### config.mk
export PLATFORM = ihp-sg13g2
export DESIGN_NAME = lfo_scheduler
export DESIGN_NICKNAME = d
export VERILOG_FILES = /design/src/rtl/lfo_scheduler.sv
export SDC_FILE = /design/constraint.sdc
export NUM_CORES = 1
export LEC_CHECK = 0
export CORE_ASPECT_RATIO = 0.8
export CORE_UTILIZATION = 30
export CTS_CLUSTER_DIAMETER = 150
export DETAILED_ROUTE_END_ITERATION = 7
export DONT_BUFFER_PORTS = 1
export PLACE_DENSITY = 0.55
export SLEW_MARGIN = 20
export SYNTH_ARGS = -nofsm -noshare
export SYNTH_HDL_FRONTEND = slang
export SYNTH_SLANG_ARGS = --single-unit
### constraint.sdc
create_clock -name CLK -period 2.6 [get_ports CLK]
set_input_delay 0.39 -clock CLK [delete_from_list [all_inputs] [get_ports CLK]]
set_output_delay 0.39 -clock CLK [all_outputs]
set_load 0.02 [all_outputs]
### src/rtl/lfo_scheduler.sv
// Four LFO channels share one 16-entry sine table. Each channel ticks on its own
// period; a round-robin arbiter issues at most one table sample per cycle.
module lfo_scheduler #(
    parameter int NCH = 4,
    parameter int PW  = 32
) (
    input  logic              CLK,
    input  logic              RST_N,
    input  logic              cfg_we,
    input  logic [1:0]        cfg_ch,
    input  logic [PW-1:0]     cfg_period,
    input  logic [NCH-1:0]    ch_en,
    input  logic [NCH-1:0]    ovr_clr,
    output logic              out_valid,
    output logic [1:0]        out_ch,
    output logic signed [7:0] out_sample,
    output logic [NCH*8-1:0]  ch_sample,
    output logic [NCH-1:0]    overrun
);

    logic [PW-1:0]     period_q [NCH];
    logic [PW-1:0]     period_d [NCH];
    logic [PW-1:0]     cnt_q    [NCH];
    logic [PW-1:0]     cnt_d    [NCH];
    logic [3:0]        phase_q  [NCH];
    logic [3:0]        phase_d  [NCH];
    logic signed [7:0] samp_q   [NCH];
    logic signed [7:0] samp_d   [NCH];
    logic [NCH-1:0]    pend_q, pend_d;
    logic [NCH-1:0]    ovr_q, ovr_d;
    logic [1:0]        last_q, last_d;
    logic              out_valid_q, out_valid_d;
    logic [1:0]        out_ch_q, out_ch_d;
    logic signed [7:0] out_sample_q, out_sample_d;

    logic [NCH-1:0]    cfg_mask;
    logic [NCH-1:0]    req;
    logic [NCH-1:0]    tick;
    logic [NCH-1:0]    gnt_one;
    logic              gnt_vld;
    logic [1:0]        gnt_ch;
    logic [1:0]        cand;

    function automatic logic signed [7:0] sine_lut(input logic [3:0] ph);
        logic signed [7:0] v;
        case (ph)
            4'd0:    v = 8'sd0;
            4'd1:    v = 8'sd6;
            4'd2:    v = 8'sd11;
            4'd3:    v = 8'sd15;
            4'd4:    v = 8'sd16;
            4'd5:    v = 8'sd15;
            4'd6:    v = 8'sd11;
            4'd7:    v = 8'sd6;
            4'd8:    v = 8'sd0;
            4'd9:    v = -8'sd6;
            4'd10:   v = -8'sd11;
            4'd11:   v = -8'sd15;
            4'd12:   v = -8'sd16;
            4'd13:   v = -8'sd15;
            4'd14:   v = -8'sd11;
            default: v = -8'sd6;
        endcase
        return v;
    endfunction

    // A channel being reconfigured, or disabled, is invisible to the arbiter.
    always_comb begin
        cfg_mask = '0;
        if (cfg_we) begin
            cfg_mask = NCH'(1) << cfg_ch;
        end
        req = pend_q & ch_en & ~cfg_mask;
    end

    always_comb begin
        gnt_vld = 1'b0;
        gnt_ch  = last_q;
        cand    = last_q;
        for (int k = 0; k < NCH; k++) begin
            cand = last_q + 2'(k + 1);
            if (!gnt_vld && req[cand]) begin
                gnt_vld = 1'b1;
                gnt_ch  = cand;
            end
        end
    end

    always_comb begin
        period_d = period_q;
        cnt_d    = cnt_q;
        phase_d  = phase_q;
        samp_d   = samp_q;
        pend_d   = pend_q;
        ovr_d    = ovr_q;
        tick     = '0;
        gnt_one  = '0;
        for (int i = 0; i < NCH; i++) begin
            gnt_one[i] = gnt_vld && (gnt_ch == 2'(i));
            tick[i]    = ch_en[i] && (cnt_q[i] >= period_q[i]);

            if (!ch_en[i]) begin
                cnt_d[i]  = '0;
                pend_d[i] = 1'b0;
            end else if (tick[i]) begin
                cnt_d[i]  = '0;
                pend_d[i] = 1'b1;
            end else begin
                cnt_d[i]  = cnt_q[i] + PW'(1);
                pend_d[i] = pend_q[i] && !gnt_one[i];
            end

            // A fresh missed tick beats a simultaneous clear.
            ovr_d[i] = (tick[i] && pend_q[i] && !gnt_one[i]) || (ovr_q[i] && !ovr_clr[i]);

            if (gnt_one[i]) begin
                phase_d[i] = phase_q[i] + 4'd1;
                samp_d[i]  = sine_lut(phase_q[i]);
            end

            if (cfg_mask[i]) begin
                period_d[i] = cfg_period;
                cnt_d[i]    = '0;
                phase_d[i]  = '0;
                pend_d[i]   = 1'b0;
                ovr_d[i]    = 1'b0;
            end
        end
    end

    always_comb begin
        out_valid_d  = gnt_vld;
        out_ch_d     = out_ch_q;
        out_sample_d = out_sample_q;
        last_d       = last_q;
        if (gnt_vld) begin
            out_ch_d     = gnt_ch;
            out_sample_d = sine_lut(phase_q[gnt_ch]);
            last_d       = gnt_ch;
        end
    end

    always_ff @(posedge CLK or negedge RST_N) begin
        if (!RST_N) begin
            period_q     <= '{default: '1};
            cnt_q        <= '{default: '0};
            phase_q      <= '{default: '0};
            samp_q       <= '{default: '0};
            pend_q       <= '0;
            ovr_q        <= '0;
            last_q       <= 2'(NCH - 1);
            out_valid_q  <= 1'b0;
            out_ch_q     <= '0;
            out_sample_q <= '0;
        end else begin
            period_q     <= period_d;
            cnt_q        <= cnt_d;
            phase_q      <= phase_d;
            samp_q       <= samp_d;
            pend_q       <= pend_d;
            ovr_q        <= ovr_d;
            last_q       <= last_d;
            out_valid_q  <= out_valid_d;
            out_ch_q     <= out_ch_d;
            out_sample_q <= out_sample_d;
        end
    end

    assign out_valid  = out_valid_q;
    assign out_ch     = out_ch_q;
    assign out_sample = out_sample_q;
    assign overrun    = ovr_q;

    for (genvar gi = 0; gi < NCH; gi++) begin : g_ch_sample
        assign ch_sample[gi*8 +: 8] = samp_q[gi];
    end

endmodule

* Yosys cells after proc, flatten, opt, wreduce, memory -nomap -nowiden
Memory sizes are Yosys's and may differ from the RTL's. A register that Yosys moved wholly into a read port is not among the register bits.
Index checks and enable logic that the tools add are counted.
** Storage, ports and cells
- Word-level logic and storage cells :: 158
- Bits in registers :: 285
- Output and inout bits :: 47
- Input port bits :: 45
- Bits in read-only memories :: 640
- Memories kept :: 5
** Memories
- (no name shown) :: depth 16, width 8, rd ports 1, clocked after Yosys merged registers in 1, write ports 0, RTL line 46 : case (ph)
- (no name shown) :: depth 16, width 8, rd ports 1, clocked after Yosys merged registers in 1, write ports 0, RTL line 46
- (no name shown) :: depth 16, width 8, rd ports 1, clocked after Yosys merged registers in 1, write ports 0, RTL line 46
- (no name shown) :: depth 16, width 8, rd ports 1, clocked after Yosys merged registers in 1, write ports 0, RTL line 46
- (no name shown) :: depth 16, width 8, rd ports 1, clocked after Yosys merged registers in 1, write ports 0, RTL line 46
** Cells by class
- Eq/ne operators :: 3
- Reduce and logical (&&, ||, !) cells :: 52
- Shift operators :: 1
- Order comparisons :: 9
- $add $sub $neg :: 11
- Bitwise gates (word level) :: 4
- Multiplexer cells :: 56
** Operators by type and width (count)
- 2-to-1 mux 32 bit :: 12
- adder 32 x 1 -> 32 bit, second input constant :: 4
- greater-or-equal comparator 32 bit :: 4
- 2-to-1 mux 4 bit :: 11
- logical AND 1 bit :: 27
- 2-to-1 mux 1 bit :: 24
- adder 4 x 1 -> 4 bit, second input constant :: 4
- zero test 1 bit :: 16
- less-than comparator 2 x 3 -> 1 bit, second input constant :: 4
- bitwise AND 4 bit :: 2
- binary-select mux 1 bit (select 2 bit) :: 4
- binary-select mux 4 bit (select 2 bit) :: 1
- 2-to-1 mux 2 bit :: 4
- nonzero test 2 bit :: 4
- adder 2 bit, second input constant :: 2
- equality test 2 bit, second input constant :: 2
- logical OR 1 bit :: 4
- inverter 4 bit :: 1
- left shift 1 x 2 -> 4 bit, first input constant :: 1
- greater-or-equal comparator 3 bit, second input constant :: 1
- inverter 2 -> 3 bit :: 1
- adder 2 x 1 -> 2 bit, second input constant :: 1
- equality test 2 x 1 -> 1 bit, second input constant :: 1
- zero test 2 bit :: 1

* Logic depth before layout (Yosys ltp)
Gate-level depths: netlist of the first run.
- Depth in word-level cells :: 23
- Mapped depth :: 15

* Least setup slack after synthesis of the first run
OpenSTA, ideal clock, no wires.
- Path type :: input to register
- Start point :: input cfg_ch[1]
- End point :: register out_sample_q[3], in the netlist out_sample[3]
- Data required time :: 2.472 ns
- Stages on the path :: 15
- Arrival time :: 1.867 ns
- Setup slack :: 0.605 ns
- Path buffers :: 6
- Path through :: buf_2 nand3b_1 buf_4 and3_1 buf_1 o21ai_1 mux2_1 buf_4 buf_8 mux2_1 mux2_1 buf_1 and3_1 nor4_1 a22oi_1
** Between the ends
- Cells in the longest elaborated chain, start to end :: 20
- Elaborated cells between the ends (all ways) :: 30
** Ends and longest elaborated chain
- start: declaration :: RTL line 10 : input logic [1:0] cfg_ch,
- left shift 1 x 2 -> 4 bit * :: RTL line 71 : cfg_mask = NCH'(1) << cfg_ch;
- 2-to-1 mux 4 bit * :: RTL line 70 : if (cfg_we) begin
- inverter 4 bit * :: RTL line 73 : req = pend_q & ch_en & ~cfg_mask;
- bitwise AND 4 bit * :: RTL line 73
- binary-select mux 1 bit (select 2 bit) :: RTL line 82 : if (!gnt_vld && req[cand]) begin
- 2-to-1 mux 1 bit (not written as such) :: RTL line 82
- 2-to-1 mux 1 bit :: RTL line 82
- zero test 1 bit :: RTL line 82
- [3 not listed]
- logical AND 1 bit :: RTL line 82
- 2-to-1 mux 1 bit :: RTL line 82
- zero test 1 bit :: RTL line 82
- logical AND 1 bit :: RTL line 82
- 2-to-1 mux 2 bit :: RTL line 82
- inverter 2 -> 3 bit (not written as such) :: RTL line 138 : out_sample_d = sine_lut(phase_q[gnt_ch]);
- binary-select mux 4 bit (select 2 bit) :: RTL line 138
- 2-to-1 mux 4 bit (not written as such) (2 in series) :: RTL line 138
- end: declaration :: RTL line 34 : logic signed [7:0] out_sample_q, out_sample_d;
Every way passes the cells marked *; elsewhere a longest branch is shown, timed or not. The select of a mux whose other input is x is not followed.
A chain may end at the register's enable or synchronous reset.

==> impl_metrics.yaml, run 1 <==
synth:
  synth_seq_area_share_pct: 49.0
  synth-seq-cells: 315
  yosysUniqueCellTypes: 38
  syn_area_um2: 31500
  synth_warnings: 1
  syn-num-nets: 2052
  syn_inst: 2007
  avgSynthCellArea_um2: 15.7
setup_path:
  crit_family: "simple AND/OR/NAND/NOR gates"
  crit_chain: "and4_1 > nand4_1 > nor4_2 > nand3_1 > nor4_2 > and3_2 > and2_2 > xnor2_1 > nor4_1"
  cp_slowest_cell: "nand4_1"
  crit_type: "reg -> reg"
  reg2reg_slack_ns: 0.40
  cp-start-kind: "register"
  path_common_cell: "nor4_2"
  critPathArrivalTime_ns: 2.32
  critPathRequiredTime_ns: 2.72
  cp.buffers_inverters: 0
  end_kind: "register"
  max_stage_delay_ns: 0.30
  path_max_fanout: 6
global_route:
  antenna_found_initial: 1
  globalRouteOverflowTotal: 0
  grt_pass1_vias: 12849
  grt_max_degree: 316
  grt_usage_pct: 5.87
  grt_pass1_wl_mm: 90.8
finish:
  fin_area_um2: 32300
  fin_nets: 1931
  drive_gt1_share_pct: 3.61
  syn_to_final_growth_pct: 2.65
  fill_cells: 6774
  final_common_cell: "dfrbpq_1"
  mostFrequentLayoutCells: "315 x dfrbpq_1, 255 x nand2_1, 205 x o21ai_1"
clock_tree:
  cts_hold_buffers: 0
  cts_buffers: 49
  cts_tree: "done"
  path_clk_slew_ns: 0.02
  clock-sinks: 315
  cts_buffer_depth: 3
  root_buffer: "buf_16"
  cts_max_level: 3
  postCtsResizedCells: 0
  postCtsSetupBuffers: 0
  insertion_delay_ns: 0.27
floorplanning:
  num_rows: 76
  die_area_um2: 129000
  io_pins: 92
  tapCellCount: 0
  initial_core_util_pct: 30.3
  chipHeight_um: 325
  core_area_um2: 104000
  die_w_um: 397
power_and_ir_drop:
  powerDensity_nw_per_um2: 372
  power_mw: 12.0
  ir_worst_vdd_v: 0.00516
  p_leak_nw: 4630
sta:
  slew_headroom_pct: 74.3
  setup_tns_ns: 0
  slew_violations: 0
  rsz0062_at_grt: "no"
  min_period_ns: 2.20
  period_share_pct: 84.7
  drv_fanout: 0
  worst_pin_slew_ns: 0.645
  setup_viol: 0
  max_freq_ghz: 0.454
  setup_ws_ns: 0.397
  finalHoldViolations: 0
  fin_skew_ns: 0.00680
drt:
  dr.pass1.iters: 5
  drt_iter0_markers: 623
  num_vias: 12687
  drc_errors: 0
  postRouteAntennaNets: 0
  wl_mm: 58.7
  vias_per_cell: 6.73
  wl_per_cell_um: 31.1
outcome:
  run_status: "completed"
hold_path:
  hold_class: "in -> reg"
placed_design:
  portBuffers: 0
  gp_congestion: 0.446
  dp_hpwl_mm: 44.1
  place_ws_ns: 0.373
  post_dp_cell_area_um2: 30000
flow_run:
  maxCapViolations: 0
-- sequential cells by signal, summed over array words and instances, names as in the netlist --
register	cells
phase_q	16
period_q	128
overrun	4
out_sample	6
last_q	2
cnt_q	128
pend_q	4
out_ch	2
ch_sample	24
out_valid	1
-- where the power goes --
group	total, mW	switching (mW)	internal (mW)
logic	0.495	0.264	0.232
clock network	4.23	1.43	2.80
registers	7.30	0.260	7.04
total	12.0	1.95	10.1
-- cells in the mapped netlist (all sizes together) --
master / n / area share [%]
and4: 10 / 0.47
mux2: 27 / 1.6
a21o: 19 / 0.77
or4: 1 / 0.046
nor3: 56 / 1.6
or3: 3 / 0.12
nor4: 54 / 2.1
o21ai: 205 / 5.9
a21oi: 49 / 1.4
nand3: 55 / 1.6
nand2: 256 / 5.9
and2: 73 / 2.1
or2: 22 / 0.63
dfrbpq: 315 / 49
a221oi: 20 / 0.92
nor2: 195 / 4.5
xor2: 82 / 3.8
xnor2: 108 / 5.0
nand4: 40 / 1.4
nand3b: 8 / 0.32
a22oi: 38 / 1.3
nand2b: 9 / 0.26
nor2b: 13 / 0.39
inv: 45 / 0.78
and3: 25 / 1.0
buf: 279 / 7.1
-- metal layers --
metal | up-vias | wire (um) | GRT usage, %
Metal1 | 6636 | - | -
Metal2 | 5900 | 31500 | 14.3
Metal3 | 151 | 25800 | 9.35
Metal4 | 0 | 1370 | 0.374
Metal5 | - | 0 | 0
-- per-stage QoR --
stage / util (%) / hold WS (ns) / std cells
2_1_floorplan: - / 0.263 / 2007
3_3_place_gp: 28.9 / 0.275 / 1835
3_5_place_dp: 28.9 / 0.278 / 1835
4_1_cts: 31.1 / 0.144 / 1885
5_1_grt: 31.1 / 0.138 / 1886
6_report: 31.1 / 0.201 / 1886
-- area by class of cell --
class                           count  area (um2)  share of cell area [%]
Sequential cell                   315       15400                    47.7
Multi-Input combinational cell   1368       13600                    42.0
Clock buffer                       50        2270                    7.02
Timing Repair Buffer              107         797                    2.46
Inverter                           45         245                   0.758
Antenna cell                        1        5.44                  0.0168
-- logic make-up after synthesis --
group / after synthesis / share of synthesized area [%]
xor+xnor: 190 / 8.76
compound gates: 331 / 10.3
buf+inv: 324 / 7.88
simple gates: 820 / 22.5
mux: 27 / 1.56
flops: 315 / 49.0
-- final timing paths --
path / start / end / cells after the start
max: cnt_q[1]$_DFF_PN0_ / cnt_q[30]$_DFF_PN0_ / 9
min: cfg_period[2] / period_q[34]$_DFFE_PN1P_ / 1
max reg2reg: cnt_q[1]$_DFF_PN0_ / cnt_q[30]$_DFF_PN0_ / 9
min reg2reg: period_q[0]$_DFFE_PN1P_ / period_q[0]$_DFFE_PN1P_ / 2
max in group asynchronous: RST_N / period_q[49]$_DFFE_PN1P_ / 0
min in group asynchronous: RST_N / ch_sample[16]$_DFFE_PN0P_ / 0
(Power assumes the default switching activity.)
==> inputs of run 2 (changes only) <==
PLACE_DENSITY = 0.57   (was 0.55)
clock period = 1.95 ns   (was 2.6 ns; I/O delays follow)
==> impl_metrics.yaml, run 2 (same netlist as run 1, synthesis figures left out) <==
power_and_ir_drop:
  p_switching_mw: 2.73
  clkPwrFrac_pct: 35.1
  internal_power_mw: 13.5
  powerDensity_nw_per_um2: 489
  p_leak_nw: 4610
  ir_worst_vdd_v: 0.0119
  power_frac_seq_pct: 60.1
  p_sw_share_pct: 16.9
  combPwrFrac_pct: 4.8
global_route:
  grt_usage_pct: 5.90
  antenna_found_initial: 0
  grt_pass1_vias: 12924
  grt_pass1_wl_mm: 91.3
  globalRouteOverflowTotal: 0
  grt_max_degree: 316
clock_tree:
  cts_buffers: 49
  cts_hold_buffers: 0
  cts_max_level: 3
  cts_tree: "done"
  cts_buffer_depth: 3
  root_buffer: "buf_16"
  path_clk_slew_ns: 0.03
  insertion_delay_ns: 0.27
  clock-sinks: 315
setup_path:
  critPathArrivalTime_ns: 1.99
  critical_path_depth: 12
  cp.buffers_inverters: 3
  path_max_fanout: 8
  max_stage_delay_ns: 0.24
  critPathRequiredTime_ns: 2.11
  crit_chain: "xnor2_1 > nor3_1 > nand3_1 > or4_1 > a21o_1 > nor3_2 > and2_1 > a22oi_1 > buf_1 > buf_1 > buf_8 > and2_1"
  cp-start-kind: "register"
  critPathLaunch: "period_q[94]$_DFFE_PN1P_"
  crit_type: "reg -> reg"
  end_kind: "register"
  r2r_start: "period_q[94]$_DFFE_PN1P_"
  cp_slowest_cell: "or4_1"
  worst-r2r-cell-count: 12
  crit_family: "simple AND/OR/NAND/NOR gates"
floorplanning:
  io_pins: 92
  core_area_um2: 104000
  initial_core_util_pct: 30.3
  chipHeight_um: 325
  die_w_um: 397
  tapCellCount: 0
  die_area_um2: 129000
  num_rows: 76
placed_design:
  portBuffers: 0
  post_dp_cell_area_um2: 30700
  dp_hpwl_mm: 44.3
  gp_congestion: 0.440
outcome:
  violations: "fanout limit"
  run_status: "finished with violations"
drt:
  postRouteAntennaNets: 0
  dr.pass1.iters: 5
  vias_per_cell: 6.72
  wl_per_cell_um: 30.4
  wl_mm: 59.5
  num_vias: 13159
  drc_errors: 0
  drt_iter0_markers: 779
sta:
  fin_skew_ns: 0.00515
  min_period_ns: 1.83
  slew_headroom_pct: 51.4
  max_freq_ghz: 0.546
  drv_fanout: 1
  period_share_pct: 93.9
  worst_pin_slew_ns: 1.22
  slew_violations: 0
  whs_ns: 0.103
  finalHoldViolations: 0
  setup_viol: 0
finish:
  final_common_cell: "dfrbpq_1"
  drive_gt1_share_pct: 5.26
  n_antenna_cell: 0
  post-route-util_pct: 31.8
  fin_nets: 2003
  syn_to_final_growth_pct: 5.12
  fin_area_um2: 33100
  mostFrequentLayoutCells: "315 x dfrbpq_1, 255 x nand2_1, 205 x o21ai_1"
flow_run:
  maxCapViolations: 0
hold_path:
  hold_path_depth: 1
  hold_class: "in -> reg"
  hp-start: "cfg_period[2]"
## run 2: power by group through the flow
stage	clock network (mW)	registers (mW)	logic, mW
floorplan	0	9.63	0.667
global placement	0	9.79	0.666
detailed placement	0	9.80	0.693
CTS	5.75	9.74	0.696
global route	5.98	9.80	0.886
finish	5.68	9.73	0.783
## run 2: cell type report
cell class / count / area [um2]
Sequential cell: 315 / 15400
Inverter: 45 / 245
Timing Repair Buffer: 179 / 1540
Fill cell: 6710 / 70900
Multi-Input combinational cell: 1368 / 13600
Clock buffer: 50 / 2270
## run 2: metal layers
| layer | wire length, um | vias up | GRT usage [%] |
|---|---|---|---|
| Metal1 | - | 6788 | - |
| Metal4 | 1250 | 10 | 0.0747 |
| Metal2 | 33000 | 6165 | 15.2 |
| Metal3 | 25200 | 196 | 8.92 |
| Metal5 | 93 | - | 0 |
## run 2: final timing paths
path | endpoint | slack (ns)
min in group asynchronous | ch_sample[6]$_DFFE_PN0P_ | 0.12
max in group asynchronous | period_q[73]$_DFFE_PN1P_ | 0.62
hold reg to reg | period_q[35]$_DFFE_PN1P_ | 0.28
hold / removal | period_q[34]$_DFFE_PN1P_ | 0.10
setup / recovery | cnt_q[67]$_DFF_PN0_ | 0.12
setup reg to reg | cnt_q[67]$_DFF_PN0_ | 0.12
## run 2: repair_timing
item | in CTS | in global routing
endpoints found under the hold margin | 0 | 0
pin swaps | 0 | 12
endpoints found under the setup margin | 5 | 56
cloned | 0 | 0
setup buffers | 0 | 10
resized for setup | 1 | 7
## run 2: stage by stage
stage / TNS, ns / setup slack [ns] / power (mW) / instances
4_1_cts: 0 / 0.00155 / 16.2 / 1946
6_report: 0 / 0.120 / 16.2 / 1957
2_1_floorplan: 0 / 0.0482 / 10.3 / 2007
5_1_grt: -0.0465 / -0.0262 / 16.7 / 1957
3_5_place_dp: -0.407 / -0.0628 / 10.5 / 1896
3_3_place_gp: -0.105 / -0.0252 / 10.5 / 1896
## run 2: worst register-to-register path: cells and delay by family (launching register included)
family / cells / stage delay, ns
compound gates: 2 / 0.24
xor+xnor: 1 / 0.10
buf+inv: 3 / 0.28
flops: 1 / 0.19
simple gates: 6 / 0.90
